`config.mk`:
```
export PLATFORM = ihp-sg13g2
export DESIGN_NAME = load_sequencer
export DESIGN_NICKNAME = d
export VERILOG_FILES = /design/src/rtl/load_sequencer.sv
export SDC_FILE = /design/constraint.sdc
export NUM_CORES = 1
export LEC_CHECK = 0
export ABC_CLOCK_PERIOD_IN_PS = 900
export BUFFER_PORTS_ARGS = -buffer_cell sg13g2_buf_2
export CORE_ASPECT_RATIO = 0.8
export CORE_MARGIN = 22
export CORE_UTILIZATION = 43
export DETAILED_ROUTE_END_ITERATION = 10
export PLACE_DENSITY_LB_ADDON = 0.25
export SLEW_MARGIN = 20
export SYNTH_ARGS = -nofsm -noshare
export SYNTH_HDL_FRONTEND = slang
export SYNTH_SLANG_ARGS = --single-unit
```
`constraint.sdc`:
```
create_clock -name clk -period 0.9 [get_ports clk]
set_clock_uncertainty 0.15 [all_clocks]
set_input_delay 0.135 -clock clk [delete_from_list [all_inputs] [get_ports clk]]
set_output_delay 0.135 -clock clk [all_outputs]
set_load 0.02 [all_outputs]
```
`src/rtl/load_sequencer.sv`:
```
// Round-robin load sequencer: grants one requester, latches its word and frames a
// permit pulse with setup/hold margins. Optional readback check: LOAD_SEQUENCER_READBACK_EN.
module load_sequencer #(
  parameter int NREQ         = 2,
  parameter int WIDTH        = 16,
  parameter int SETUP_CYCLES = 1,
  parameter int PULSE_CYCLES = 2,
  parameter int HOLD_CYCLES  = 1,
  localparam int IDW = (NREQ > 1) ? $clog2(NREQ) : 1
) (
  input  logic                  clk,
  input  logic                  rst_n,
  input  logic [NREQ-1:0]       req_i,
  input  logic [NREQ*WIDTH-1:0] data_i,
`ifdef LOAD_SEQUENCER_READBACK_EN
  input  logic [WIDTH-1:0]      rdback_i,
  output logic                  rb_err_o,
`endif
  output logic [NREQ-1:0]       ack_o,
  output logic                  permit_o,
  output logic [WIDTH-1:0]      values_o,
  output logic                  busy_o,
  output logic [IDW-1:0]        grant_id_o
);

  localparam int MAXSP = (SETUP_CYCLES > PULSE_CYCLES) ? SETUP_CYCLES : PULSE_CYCLES;
  localparam int MAXC  = (MAXSP > HOLD_CYCLES) ? MAXSP : HOLD_CYCLES;
  localparam int CW    = (MAXC > 1) ? $clog2(MAXC) : 1;

  typedef enum logic [2:0] {IDLE, SETUP, PULSE, HOLD, ACK} state_e;

  state_e            state_q, state_d;
  logic [CW-1:0]     cnt_q, cnt_d;
  logic [IDW-1:0]    rr_q, rr_d;
  logic [IDW-1:0]    grant_q, grant_d;
  logic [WIDTH-1:0]  values_q, values_d;
  logic [NREQ-1:0]   ack_q, ack_d;
  logic              permit_q, permit_d;
  logic              busy_q, busy_d;
  logic              win_found_s;
  logic [IDW-1:0]    win_idx_s;
`ifdef LOAD_SEQUENCER_READBACK_EN
  logic              rb_err_q, rb_err_d;
`endif

  function automatic logic [IDW-1:0] wrap_idx(input logic [IDW-1:0] base, input int off);
    int sum;
    sum = (int'(base) + off) % NREQ;
    return IDW'(sum);
  endfunction

  // Scan downward so the candidate closest to the rr pointer is the last one written.
  always_comb begin
    win_found_s = 1'b0;
    win_idx_s   = '0;
    for (int k = NREQ - 1; k >= 0; k--) begin
      if (req_i[wrap_idx(rr_q, k)]) begin
        win_found_s = 1'b1;
        win_idx_s   = wrap_idx(rr_q, k);
      end else begin
        win_found_s = win_found_s;
      end
    end
  end

  always_comb begin
    state_d  = state_q;
    cnt_d    = cnt_q;
    rr_d     = rr_q;
    grant_d  = grant_q;
    values_d = values_q;
    case (state_q)
      IDLE: begin
        if (win_found_s) begin
          values_d = data_i[win_idx_s*WIDTH +: WIDTH];
          grant_d  = win_idx_s;
          cnt_d    = CW'(SETUP_CYCLES - 1);
          state_d  = SETUP;
        end else begin
          state_d  = IDLE;
        end
      end
      SETUP: begin
        if (cnt_q == '0) begin
          cnt_d   = CW'(PULSE_CYCLES - 1);
          state_d = PULSE;
        end else begin
          cnt_d   = cnt_q - CW'(1);
        end
      end
      PULSE: begin
        if (cnt_q == '0) begin
          cnt_d   = CW'(HOLD_CYCLES - 1);
          state_d = HOLD;
        end else begin
          cnt_d   = cnt_q - CW'(1);
        end
      end
      HOLD: begin
        if (cnt_q == '0) begin
          state_d = ACK;
        end else begin
          cnt_d   = cnt_q - CW'(1);
        end
      end
      ACK: begin
        rr_d    = wrap_idx(grant_q, 1);
        state_d = IDLE;
      end
      default: begin
        state_d = IDLE;
      end
    endcase

    // Outputs decode the next state so they are registered yet aligned with it.
    permit_d = (state_d == PULSE);
    busy_d   = (state_d != IDLE);
    ack_d    = (state_d == ACK) ? (NREQ'(1) << grant_d) : '0;
`ifdef LOAD_SEQUENCER_READBACK_EN
    rb_err_d = rb_err_q | ((state_q == ACK) && (rdback_i != values_q));
`endif
  end

  // State and output registers; reset aborts any transaction without an ack.
  always_ff @(posedge clk or negedge rst_n) begin
    if (!rst_n) begin
      state_q  <= IDLE;
      cnt_q    <= '0;
      rr_q     <= '0;
      grant_q  <= '0;
      values_q <= '0;
      ack_q    <= '0;
      permit_q <= 1'b0;
      busy_q   <= 1'b0;
`ifdef LOAD_SEQUENCER_READBACK_EN
      rb_err_q <= 1'b0;
`endif
    end else begin
      state_q  <= state_d;
      cnt_q    <= cnt_d;
      rr_q     <= rr_d;
      grant_q  <= grant_d;
      values_q <= values_d;
      ack_q    <= ack_d;
      permit_q <= permit_d;
      busy_q   <= busy_d;
`ifdef LOAD_SEQUENCER_READBACK_EN
      rb_err_q <= rb_err_d;
`endif
    end
  end

  assign ack_o      = ack_q;
  assign permit_o   = permit_q;
  assign values_o   = values_q;
  assign busy_o     = busy_q;
  assign grant_id_o = grant_q;
`ifdef LOAD_SEQUENCER_READBACK_EN
  assign rb_err_o   = rb_err_q;
`endif

endmodule

```
Word level (Yosys, flattened, before mapping)
Index checks and enable logic that the tools add are counted.

cells by class
  $add $sub $neg = 3
  order comparisons = 2
  eq/ne operators = 7
  shifts and indexed selects = 2
  mux-type cells = 20
  reduce and logical (&&, ||, !) cells = 6

operator list
  kind                                                count
  variable part select 32 x 6 -> 16 bit               1
  2-to-1 mux 1 bit                                    14
  case mux 3 bit (4 select lines)                     1
  == test 3 x 2 -> 1 bit, second input constant       3
  2-to-1 mux 3 bit                                    3
  == test 3 bit, second input constant                2
  nonzero test 3 bit                                  2
  < comparator 1 x 2 -> 1 bit, second input constant  2
  AND reduction 2 bit                                 2
  == test 3 x 1 -> 1 bit, second input constant       1
  zero test 3 bit                                     1
  case mux 1 bit (3 select lines)                     1
  adder 1 bit, second input constant                  2
  2-to-1 mux 2 bit                                    1
  inequality test 2 bit, second input constant        1
  OR reduction 2 bit                                  1
  << shifter 1 x 1 -> 2 bit, first input constant     1
  subtractor 1 bit, second input constant             1

word-level totals
  bits in registers = 26
  bits of input ports = 36
  output and inout port bits = 21
  word-level logic and storage cells = 48

Logic depth before layout (Yosys ltp)
Gate-level depths: netlist of the first run.

  depth after elaboration = 9
  depth in mapped cells = 6
  mapped depth without buffers = 4

Worst setup path before layout of the first run
No wires, ideal clock.

  kind = register -> register
  start = reg rr_q
  end = reg values_q[0], in the netlist values_o[0]
  library setup time = 0.122 ns
  data arrival time = 0.738 ns
  data required time = 0.628 ns
  setup slack = -0.111 ns
  stages on the path, launching flop included = 7
  buffers on the path = 2
  clock period less this slack = 1.011 ns
  path through = dfrbpq_1 > nand2b_1 > and2_1 > buf_8 > buf_16 > mux2_1 > mux2_1

between the ends
  word-level cells in the longest chain between the ends = 6
  elaborated cells between the ends (all ways) = 11
  those cells by class = 1 x add/sub; 1 x shift; 8 x mux; 1 x reduce/logical

ends and longest elaborated chain
  item                                                                                 RTL line  text
  from (decl)                                                                          34        logic [IDW-1:0] rr_q, rr_d;
  from (signal assigned)                                                               141       rr_q <= rr_d;
  adder 1 bit                                                                          48        sum = (int'(base) + off) % NREQ;
  2-to-1 mux 1 bit (implied by the code) (2 in series)                                 57        if (req_i[wrap_idx(rr_q, k)]) begin
  2-to-1 mux 1 bit (2 in series)                                                       57
  variable part select 32 x 6 -> 16 bit / AND reduction 2 bit (equally long branches)  --
  to (signal assigned)                                                                 143       values_q <= values_d;
  to (decl)                                                                            36        logic [WIDTH-1:0] values_q, values_d;

Several ways; a longest one is shown, not always the timed one. The select of a mux whose other input is x is not followed.
A chain may end at the register's enable or synchronous reset.

Final worst setup path of the first run
  start = reg state_q[0]
  end = reg ack_q[0], in the netlist ack_o[0]

between the ends
  word-level cells in the longest chain between the ends = 4
  elaborated cells between the ends (all ways) = 12
  those cells by class = 4 x eq/ne; 1 x shift; 6 x mux; 1 x reduce/logical

ends and longest elaborated chain
  item                                                                        RTL line  text
  from (decl)                                                                 32        state_e state_q, state_d;
  from (signal assigned)                                                      139       state_q <= state_d;
  == test 3 x 2 -> 1 bit, or another cell as far along                        72        case (state_q)
  case mux 3 bit (4 select lines) / 2-to-1 mux 1 bit (equally long branches)  72
  == test 3 bit / << shifter 1 x 1 -> 2 bit (equally long branches)           118       ack_d = (state_d == ACK) ? (NREQ'(1) << grant_d) : '0;
  2-to-1 mux 2 bit (*)                                                        118
  net ack_d[0]                                                                37        logic [NREQ-1:0] ack_q, ack_d;
  to (signal assigned)                                                        144       ack_q <= ack_d;
  to (decl)                                                                   37

The timed path passes the listed nets; every way through them passes the cells marked *.

==> results of run 1 <==
[routing by layer]
metal   up-vias  part of all wire  GRT usage
Metal1      507                 -          -
Metal2      376              0.63      0.139
Metal3       10              0.36     0.0657
Metal4        0             0.011          0
Metal5        -                 0          0
[Yosys cell counts]
cell type and count:
nor2b_1 4, buf_2 1, nor3_1 1, and2_1 3, mux2_1 32, buf_4 1
inv_1 2, buf_16 1, a22oi_1 1, dfrbpq_1 26, buf_8 1, a21oi_1 4
nor3_2 1, nor2_1 1, nand2b_1 2, nand2_1 5, o21ai_1 5
[power by group through the flow]
stage	logic, mW	clock network, mW	registers (mW)
floorplan	0.828	0	2.78
global placement	1.78	0	2.52
detailed placement	1.84	0	2.53
CTS	1.88	0.454	2.51
global route	2.02	0.488	2.55
finish	1.87	0.438	2.50
[metrics by stage]
stage | std cells | worst slack, ps | hold WS, ps
global placement | 166 | -121 | 138
global route | 175 | -188 | 30.9
floorplan | 91 | -106 | 82.0
detailed placement | 166 | -151 | 147
finish | 175 | -145 | 28.7
CTS | 175 | -129 | 24.4
[layout make-up]
cell class              count  area (sq um)  area share
flip-flops and latches     26          1280       0.429
multi-input cells          59           846       0.283
repair buffers             81           764       0.256
clock buffers               5          72.6      0.0243
clock inverters             2          10.9     0.00365
inverters                   2          10.9     0.00365
[path summary, 6_finish.rpt]
kind,endpoint,slack (ps)
min in group clk,values_o[13],70
worst max-delay path,ack_o[0],-150
worst min-delay path,values_o[7],30
worst max register to register,ack_o[0],-150
worst min register to register,rr_q,160
max in group asynchronous,permit_o,370
[sequential cells by signal, summed over array words and instances (netlist names)]
name,count
ack_o,2
busy_o,1
cnt_q,1
grant_id_o,1
permit_o,1
rr_q,1
state_q,3
values_o,16
[worst max-delay path, stage by stage, from the launching register on]
cell	delay, ps
dfrbpq_2	200
nor3_2	120
o21ai_1	80
buf_2	100
a22oi_1	160
and2_1	120
[cell families after synthesis]
group | after synthesis | share of synthesized area
AO/OA/AOI/OAI | 10 | 0.0420
buffers and inverters | 6 | 0.0470
flip-flops | 26 | 0.579
multiplexers | 32 | 0.264
AND/OR/NAND/NOR | 17 | 0.0684
[what timing repair did]
action,4_1_cts,5_1_grt
resized for setup,3,3
setup buffers,2,0
setup endpoints to repair,22,24
hold buffers,0,0
pin swaps,3,1
endpoints found under the hold margin,0,0
==> results.md, run 1 <==
- Switching share of total power: 0.260
- Wire per inst: 26.4 um
- Initial antenna violation count: 0
- CP arrival: 970 ps
- Area post-placement: 2860 sq um
- Area growth, synth to finish: 35.5%
- Yosys top cell by area: dfrbpq_1
- Final hold violation count: 0
- Reg power frac: 0.520
- # H-tree levels: 2
- WL Metal3: 1.66 mm
- Metal2 wire length: 2.92 mm
- Commonest non-fill, non-tap cells in the layout: buf_2, mux2_1, dfrbpq_1
- Final instance area: 2980 sq um
- Post-Syn Nets: 127
- DIE AREA: 13400 sq um
- Rel. slew slack: 0.929
- Diode count: 0
- Pwr Density: 1610 nW/um^2
- Num rows: 16
- First DRT Iteration DRCs: 74
- Core Area: 4820 sq um
- WL Metal4: 50 um
- First-pass GRT wire length: 6.85 mm
- Clock network power share: 0.091
- DRC viols: 0
- Synth unique cells: 17
- Total GRT Usage: 0.0481
- Clk pin slew, worst setup/hold paths: 50 ps
- Mapped cell area: 2200 sq um
- Via count: 893
- Total power: 4.81 mW
- Layout Nets: 211
- Tap cells: 0
- Fmax: 957 MHz
- Synth area leaders: dfrbpq_1, mux2_1, buf_16, o21ai_1, a21oi_1
- IO Pins: 57
- Syn avg cell area: 24.2 sq um
- Worst EP required: 830 ps
- Pins over their fanout limit: 0
- Tightest Hold Check Type: in -> async
- Router iterations before antenna repair: 4
- Most common cell after layout, fill and taps aside: buf_2
- Port Buffer Count: 56
- Flop and latch count out of synthesis: 26
- Synth warn: 1
- Cell count after synthesis: 91
- Failing checks: setup timing
- Outcome: finished with violations
- Clock Sinks: 26
- Number of vias per cell: 5.10
- WL final: 4.63 mm
- Crit path max fanout: 3
- Worst VDD drop: 15.4 mV
- GPL Wtd Cong: 0.566
- Vias in the first global route: 985
- Sequential area share after synthesis: 0.579
- Setup tns final: -2170 ps
- RSZ-0062 raised after global routing: true
- CP Launch Type: register
- Crit. End Element: register
- NetSw: 1.25 mW
- HPWL Detailed: 3.99 mm
- Filler cell count: 258
- Final setup margin: -145 ps
- Int Pwr: 3.56 mW
- Leak pwr: 134 nW
- Die X: 124 um
- Worst slew pin tran: 179 ps
- # setup viols final: 22
- Cells on worst reg2reg path: 5
- ANT nets after route: 0
- Die height: 108 um
- TritonCTS clock tree: done
- Worst skew pair latency: 190 ps
- Largest net degree at the start of global routing: 9
- Root Buffer: buf_4
- Area share of the largest cell type after synthesis: 0.579
- Clock period minus worst slack: 1050 ps
- CTS Buffer Depth: 2
- Initial core utilization: 0.457
- Final Slew Violations: 0
- Gate power share: 0.389
- Share of cells above drive strength 1: 0.457
- Worst setup path start: state_q[0]
- R2r startpoint: state_q[0]
- CTS buffer count: 5
- Gr ovfl total: 0
- Max Cap Viol: 0
- Tcrit/Tclk final: 1.16
- Finished Core Util: 0.619
- Kind of critical path: reg -> reg
(Power assumes the default switching activity.)
==> inputs of run 2 (changes only) <==
BUFFER_PORTS_ARGS = -buffer_cell sg13g2_buf_4   (was -buffer_cell sg13g2_buf_2)
==> results.md, run 2 (same netlist as run 1, synthesis figures left out) <==
- Outcome: finished with violations (unchanged)
- Failing checks: setup timing (unchanged)
- Clock Sinks: 26 (unchanged)
- Diode count: 0 (unchanged)
- Area post-placement: 3160 sq um (was 2860 sq um)
- Worst EP required: 840 ps (was 830 ps)
- Storage cell area: 1280 sq um (unchanged)
- CTS Buffer Depth: 2 (unchanged)
- Die height: 108 um (unchanged)
- Die X: 124 um (unchanged)
- Tightest Hold Check Type: in -> reg (was in -> async)
- Crit path max fanout: 3 (unchanged)
- Number of vias per cell: 5.02 (was 5.10)
- Clock network power share: 0.092 (was 0.091)
- Gr ovfl total: 0 (unchanged)
- Max incr delay on CP: 190 ps (was 200 ps)
- NetSw: 1.29 mW (was 1.25 mW)
- Kind of critical path: reg -> reg (unchanged)
- Tap cells: 0 (unchanged)
- Port Buffer Count: 56 (unchanged)
- WL final: 4.82 mm (was 4.63 mm)
- Setup tns final: -1780 ps (was -2170 ps)
- CP Launch Type: register (unchanged)
- Num rows: 16 (unchanged)
- Int Pwr: 3.82 mW (was 3.56 mW)
- First DRT Iteration DRCs: 69 (was 74)
- Initial antenna violation count: 0 (unchanged)
- Dpl cells: 164 (was 166)
- HPWL Detailed: 4.00 mm (was 3.99 mm)
- Root Buffer: buf_4 (unchanged)
- Share of cells above drive strength 1: 0.489 (was 0.457)
- Total power: 5.11 mW (was 4.81 mW)
- Pins over their fanout limit: 0 (unchanged)
- CP arrival: 970 ps (about the same)
- Final instance area: 3320 sq um (was 2980 sq um)
- DIE AREA: 13400 sq um (unchanged)
- # setup viols final: 21 (was 22)
- Layout Nets: 209 (was 211)
- Final Slew Violations: 0 (unchanged)
- Most common cell after layout, fill and taps aside: buf_4 (was buf_2)
- # H-tree levels: 2 (unchanged)
- Worst slew pin tran: 156 ps (was 179 ps)
- Crit. End Element: register (unchanged)
- Filler cell count: 223 (was 258)
- CP bufs+invs: 1 (unchanged)
- Initial core utilization: 0.457 (unchanged)
- Worst path cell trace: nor3_2 -> o21ai_1 -> buf_2 -> a22oi_1 -> and2_1 (unchanged)
- Clock period minus worst slack: 1030 ps (was 1050 ps)
- GPL Wtd Cong: 0.565 (was 0.566)
- Via count: 874 (was 893)
- Pwr Density: 1540 nW/um^2 (was 1610 nW/um^2)
- Rel. slew slack: 0.938 (was 0.929)
- Largest net degree at the start of global routing: 9 (unchanged)
- Router iterations before antenna repair: 4 (unchanged)
- Tcrit/Tclk final: 1.14 (was 1.16)
- Final hold violation count: 0 (unchanged)
- Cell family with most CP delay: compound AO/OA/AOI/OAI gates (was simple AND/OR/NAND/NOR gates)
- Leak pwr: 124 nW (was 134 nW)
- IO Pins: 57 (unchanged)
- TritonCTS clock tree: done (unchanged)
- Fmax: 971 MHz (was 957 MHz)
- First-pass GRT wire length: 7.21 mm (was 6.85 mm)
- Footprint of the multi-input gates: 853 sq um (was 846 sq um)
- Final setup margin: -130 ps (was -145 ps)
- Total GRT Usage: 0.0518 (was 0.0481)
- Core Area: 4820 sq um (unchanged)
- Worst VDD drop: 11.9 mV (was 15.4 mV)
- Worst skew pair latency: 200 ps (was 190 ps)
- Gate power share: 0.413 (was 0.389)
- Number of flip-flops under the largest register name: 16 (unchanged)
- Commonest non-fill, non-tap cells in the layout: buf_4, mux2_1, dfrbpq_1 (was buf_2, mux2_1, dfrbpq_1)
- Max Cap Viol: 0 (unchanged)
- Clk pin slew, worst setup/hold paths: 50 ps (about the same)
- DRC viols: 0 (unchanged)
- Area growth, synth to finish: 50.7% (was 35.5%)
- Wire per inst: 27.7 um (was 26.4 um)
- ANT nets after route: 0 (unchanged)
- RSZ-0062 raised after global routing: true (unchanged)
- Slowest cell on the critical path: dfrbpq_2 (unchanged)
- CTS buffer count: 5 (unchanged)
- Switching share of total power: 0.253 (was 0.260)
- Reg power frac: 0.496 (was 0.520)
- Vias in the first global route: 1014 (was 985)
- Finished Layout Cells: 174 (was 175)
-- run 2: per-layer routing --
metal / global-route usage / vias up / routed length (um)
Metal5: 0 / - / 0
Metal4: 0.00447 / 0 / 71
Metal3: 0.0739 / 10 / 1770
Metal2: 0.140 / 357 / 2980
Metal1: - / 507 / -
-- run 2: cell type report --
cell class / instances / area share
sequential: 26 / 0.386
timing repair buffer: 79 / 0.327
multi-input combinational: 59 / 0.257
clock buffer: 6 / 0.0241
clock inverter: 2 / 0.00328
inverter: 2 / 0.00328
-- run 2: timing repair --
item,CTS,global route
setup buffers,1,0
gates resized for setup,6,5
pin swaps,3,3
endpoints found under the hold margin,2,0
setup endpoints to repair,22,25
hold buffers,1,0
-- run 2: through the flow --
step           setup slack, ps  hold slack, ps  utilization
2_1_floorplan             -106            82.0            -
3_3_place_gp              -120             146        0.655
5_1_grt                   -171            64.5        0.688
6_report                  -130            79.6        0.688
4_1_cts                   -112            73.2        0.682
3_5_place_dp              -130             155        0.655
-- run 2: worst register-to-register path: cells and delay by family (launching register included) --
family / cells / stage delay (ps)
AO/OA/AOI/OAI: 2 / 240
buffers and inverters: 1 / 110
flip-flops: 1 / 190
AND/OR/NAND/NOR: 2 / 230
-- run 2: worst paths after layout --
path / start / endpoint / slack [ps] / depth (start not counted)
worst max-delay path: state_q[1] / ack_o[0] / -130 / 5
worst min-delay path: data_i[29] / values_o[13] / 80 / 3
worst max register to register: state_q[1] / ack_o[0] / -130 / 5
worst min register to register: grant_id_o / rr_q / 170 / 1
max in group asynchronous: rst_n / state_q[2] / 50 / 3
min in group asynchronous: rst_n / values_o[4] / 360 / 2
-- run 2: power by group through the flow --
stage | registers [mW] | logic [mW] | clock network (mW)
4_1_cts | 2.54 | 2.08 | 0.482
2_1_floorplan | 2.78 | 0.828 | 0
3_3_place_gp | 2.55 | 1.98 | 0
5_1_grt | 2.58 | 2.25 | 0.527
3_5_place_dp | 2.56 | 2.02 | 0
6_report | 2.53 | 2.11 | 0.469
==> inputs of run 3 (changes only) <==
CTS_BUF_LIST = sg13g2_buf_4 sg13g2_buf_8 sg13g2_buf_16   (was default)
PLACE_DENSITY = 0.76   (was default)
PLACE_DENSITY_LB_ADDON = default   (was 0.25)
==> results.md, run 3 (same netlist as run 1, synthesis figures left out) <==
- HPWL Detailed: 4.29 mm (was 4.00 mm)
- Cell family with most CP delay: multiplexers (was compound AO/OA/AOI/OAI gates)
- Worst skew pair latency: 200 ps (about the same)
- Area post-placement: 3200 sq um (was 3160 sq um)
- DIE AREA: 13400 sq um (unchanged)
- Root Buffer: buf_4 (unchanged)
- Tightest Hold Check Type: in -> reg (unchanged)
- Core Area: 4820 sq um (unchanged)
- Most common cell after layout, fill and taps aside: buf_4 (unchanged)
- Max incr delay on CP: 190 ps (about the same)
- Pwr Density: 1570 nW/um^2 (was 1540 nW/um^2)
- Gr ovfl total: 0 (unchanged)
- Cells on worst reg2reg path: 5 (unchanged)
- # setup viols final: 23 (was 21)
- Worst slew pin tran: 144 ps (was 156 ps)
- Final hold violation count: 0 (unchanged)
- Crit. End Element: register (unchanged)
- Max Cap Viol: 0 (unchanged)
- Failing checks: setup timing (unchanged)
- Critical path capture point: values_o[14] (was ack_o[0])
- WP depth: 5 (unchanged)
- Port Buffer Count: 56 (unchanged)
- Commonest non-fill, non-tap cells in the layout: buf_4, mux2_1, dfrbpq_1 (unchanged)
- Worst VDD drop: 11.9 mV (about the same)
- Initial core utilization: 0.457 (unchanged)
- Total GRT Usage: 0.0569 (was 0.0518)
- Share of cells above drive strength 1: 0.477 (was 0.489)
- Initial antenna violation count: 0 (unchanged)
- Die height: 108 um (unchanged)
- Rel. slew slack: 0.943 (was 0.938)
- Via count: 940 (was 874)
- WHS: 77.3 ps (was 79.6 ps)
- Total power: 5.28 mW (was 5.11 mW)
- IO Pins: 57 (unchanged)
- Final instance area: 3370 sq um (was 3320 sq um)
- Crit Reg-Reg Endpoint: values_o[14] (was ack_o[0])
- Final setup margin: -152 ps (was -130 ps)
- Most Frequent Cell on Critical Path: mux2_1
- Pins over their fanout limit: 0 (unchanged)
- Layout Nets: 210 (was 209)
- # H-tree levels: 2 (unchanged)
- Area growth, synth to finish: 53.1% (was 50.7%)
- DRC viols: 0 (unchanged)
- Worst path cell trace: nand2b_1 -> and2_2 -> buf_8 -> mux2_1 -> mux2_1 (was nor3_2 -> o21ai_1 -> buf_2 -> a22oi_1 -> and2_1)
- Slowest cell on the critical path: dfrbpq_2 (unchanged)
- R2r startpoint: rr_q (was state_q[1])
- Leak pwr: 123 nW (was 124 nW)
- Clk pin slew, worst setup/hold paths: 50 ps (about the same)
- CP Launch Type: register (unchanged)
- Router iterations before antenna repair: 4 (unchanged)
- TritonCTS clock tree: done (unchanged)
- Clock Sinks: 26 (unchanged)
- WL final: 5.15 mm (was 4.82 mm)
- Number of vias per cell: 5.40 (was 5.02)
- Outcome: finished with violations (unchanged)
- Largest net degree at the start of global routing: 9 (unchanged)
- Vias in the first global route: 1064 (was 1014)
- CTS buffer count: 5 (unchanged)
- Worst setup path start: rr_q (was state_q[1])
- RSZ-0062 raised after global routing: true (unchanged)
- Num rows: 16 (unchanged)
- Tap cells: 0 (unchanged)
- Die X: 124 um (unchanged)
- Tcrit/Tclk final: 1.17 (was 1.14)
- Diode count: 0 (unchanged)
- Clock period minus worst slack: 1050 ps (was 1030 ps)
- Wire per inst: 29.6 um (was 27.7 um)
- First-pass GRT wire length: 7.86 mm (was 7.21 mm)
- Crit path max fanout: 8 (was 3)
- R2r setup slk: -150 ps (was -130 ps)
- Number of flip-flops under the largest register name: 16 (unchanged)
- Final Slew Violations: 0 (unchanged)
- ANT nets after route: 0 (unchanged)
- CP arrival: 990 ps (was 970 ps)
- Kind of critical path: reg -> reg (unchanged)
- Post-Place Worst Slack: -225 ps (was -130 ps)
- CP bufs+invs: 1 (unchanged)
- First DRT Iteration DRCs: 27 (was 69)
- GPL Wtd Cong: 0.567 (was 0.565)
- Filler cell count: 213 (was 223)
- Worst EP required: 830 ps (was 840 ps)
- CTS Buffer Depth: 2 (unchanged)
- Fmax: 951 MHz (was 971 MHz)
## run 3: cell types whose count changed in the layout (fill, tap and decap cells not counted)
| cell | change |
|---|---|
| and2_1 | -1 |
| buf_1 | +3 |
| dfrbpq_1 | -1 |
| nand2_2 | -1 |
| and2_2 | +1 |
| dfrbpq_2 | +1 |
| buf_2 | -4 |
| buf_16 | +2 |
| buf_8 | -1 |
| nand2_1 | +1 |
## run 3: per-stage QoR
| stage | cells | utilization | setup TNS, ps |
|---|---|---|---|
| floorplan | 91 | - | -1290 |
| global placement | 162 | 0.664 | -2620 |
| detailed placement | 162 | 0.664 | -3350 |
| CTS | 175 | 0.697 | -2360 |
| global route | 174 | 0.699 | -3230 |
| finish | 174 | 0.699 | -2320 |
## run 3: final cells by class
class,count,area [sq um],area share
inverters,2,10.9,0.00323
flip-flops and latches,26,1280,0.380
repair buffers,80,1140,0.339
clock buffers,5,72.6,0.0215
clock inverters,2,10.9,0.00323
multi-input cells,59,851,0.253
## run 3: worst reg2reg max path, stage by stage (launching register included)
cell	delay [ps]
dfrbpq_2	190
nand2b_1	70
and2_2	130
buf_8	100
mux2_1	170
mux2_1	130
## run 3: how the worst min path moves through the flow
stage                start            to  slack, ps  cells after the start
3_3_place_gp   values_o[0]   values_o[0]        160                      1
3_5_place_dp    grant_id_o          rr_q        150                      1
2_1_floorplan        rst_n      ack_o[0]         80                      0
4_1_cts         data_i[16]   values_o[0]         70                      3
5_1_grt         data_i[15]  values_o[15]         60                      3
6_report        data_i[16]   values_o[0]         80                      3
## run 3: metal layers
layer,up-vias,global-route usage,routed length [um]
Metal4,0,0,10
Metal3,4,0.0907,2460
Metal1,507,-,-
Metal5,-,0,0
Metal2,429,0.145,2690
## run 3: report_power, final
| part | switching (mW) | internal, mW | total, mW |
|---|---|---|---|
| registers | 0.205 | 2.34 | 2.54 |
| logic | 0.897 | 1.39 | 2.28 |
| clock network | 0.245 | 0.212 | 0.457 |
## run 3: repair_timing
action / in CTS / in global routing
hold endpoints to repair: 2 / 0
setup buffers: 5 / 1
hold buffers: 1 / 0
endpoints found under the setup margin: 22 / 26
pin swaps: 2 / 2
resized for setup: 4 / 6
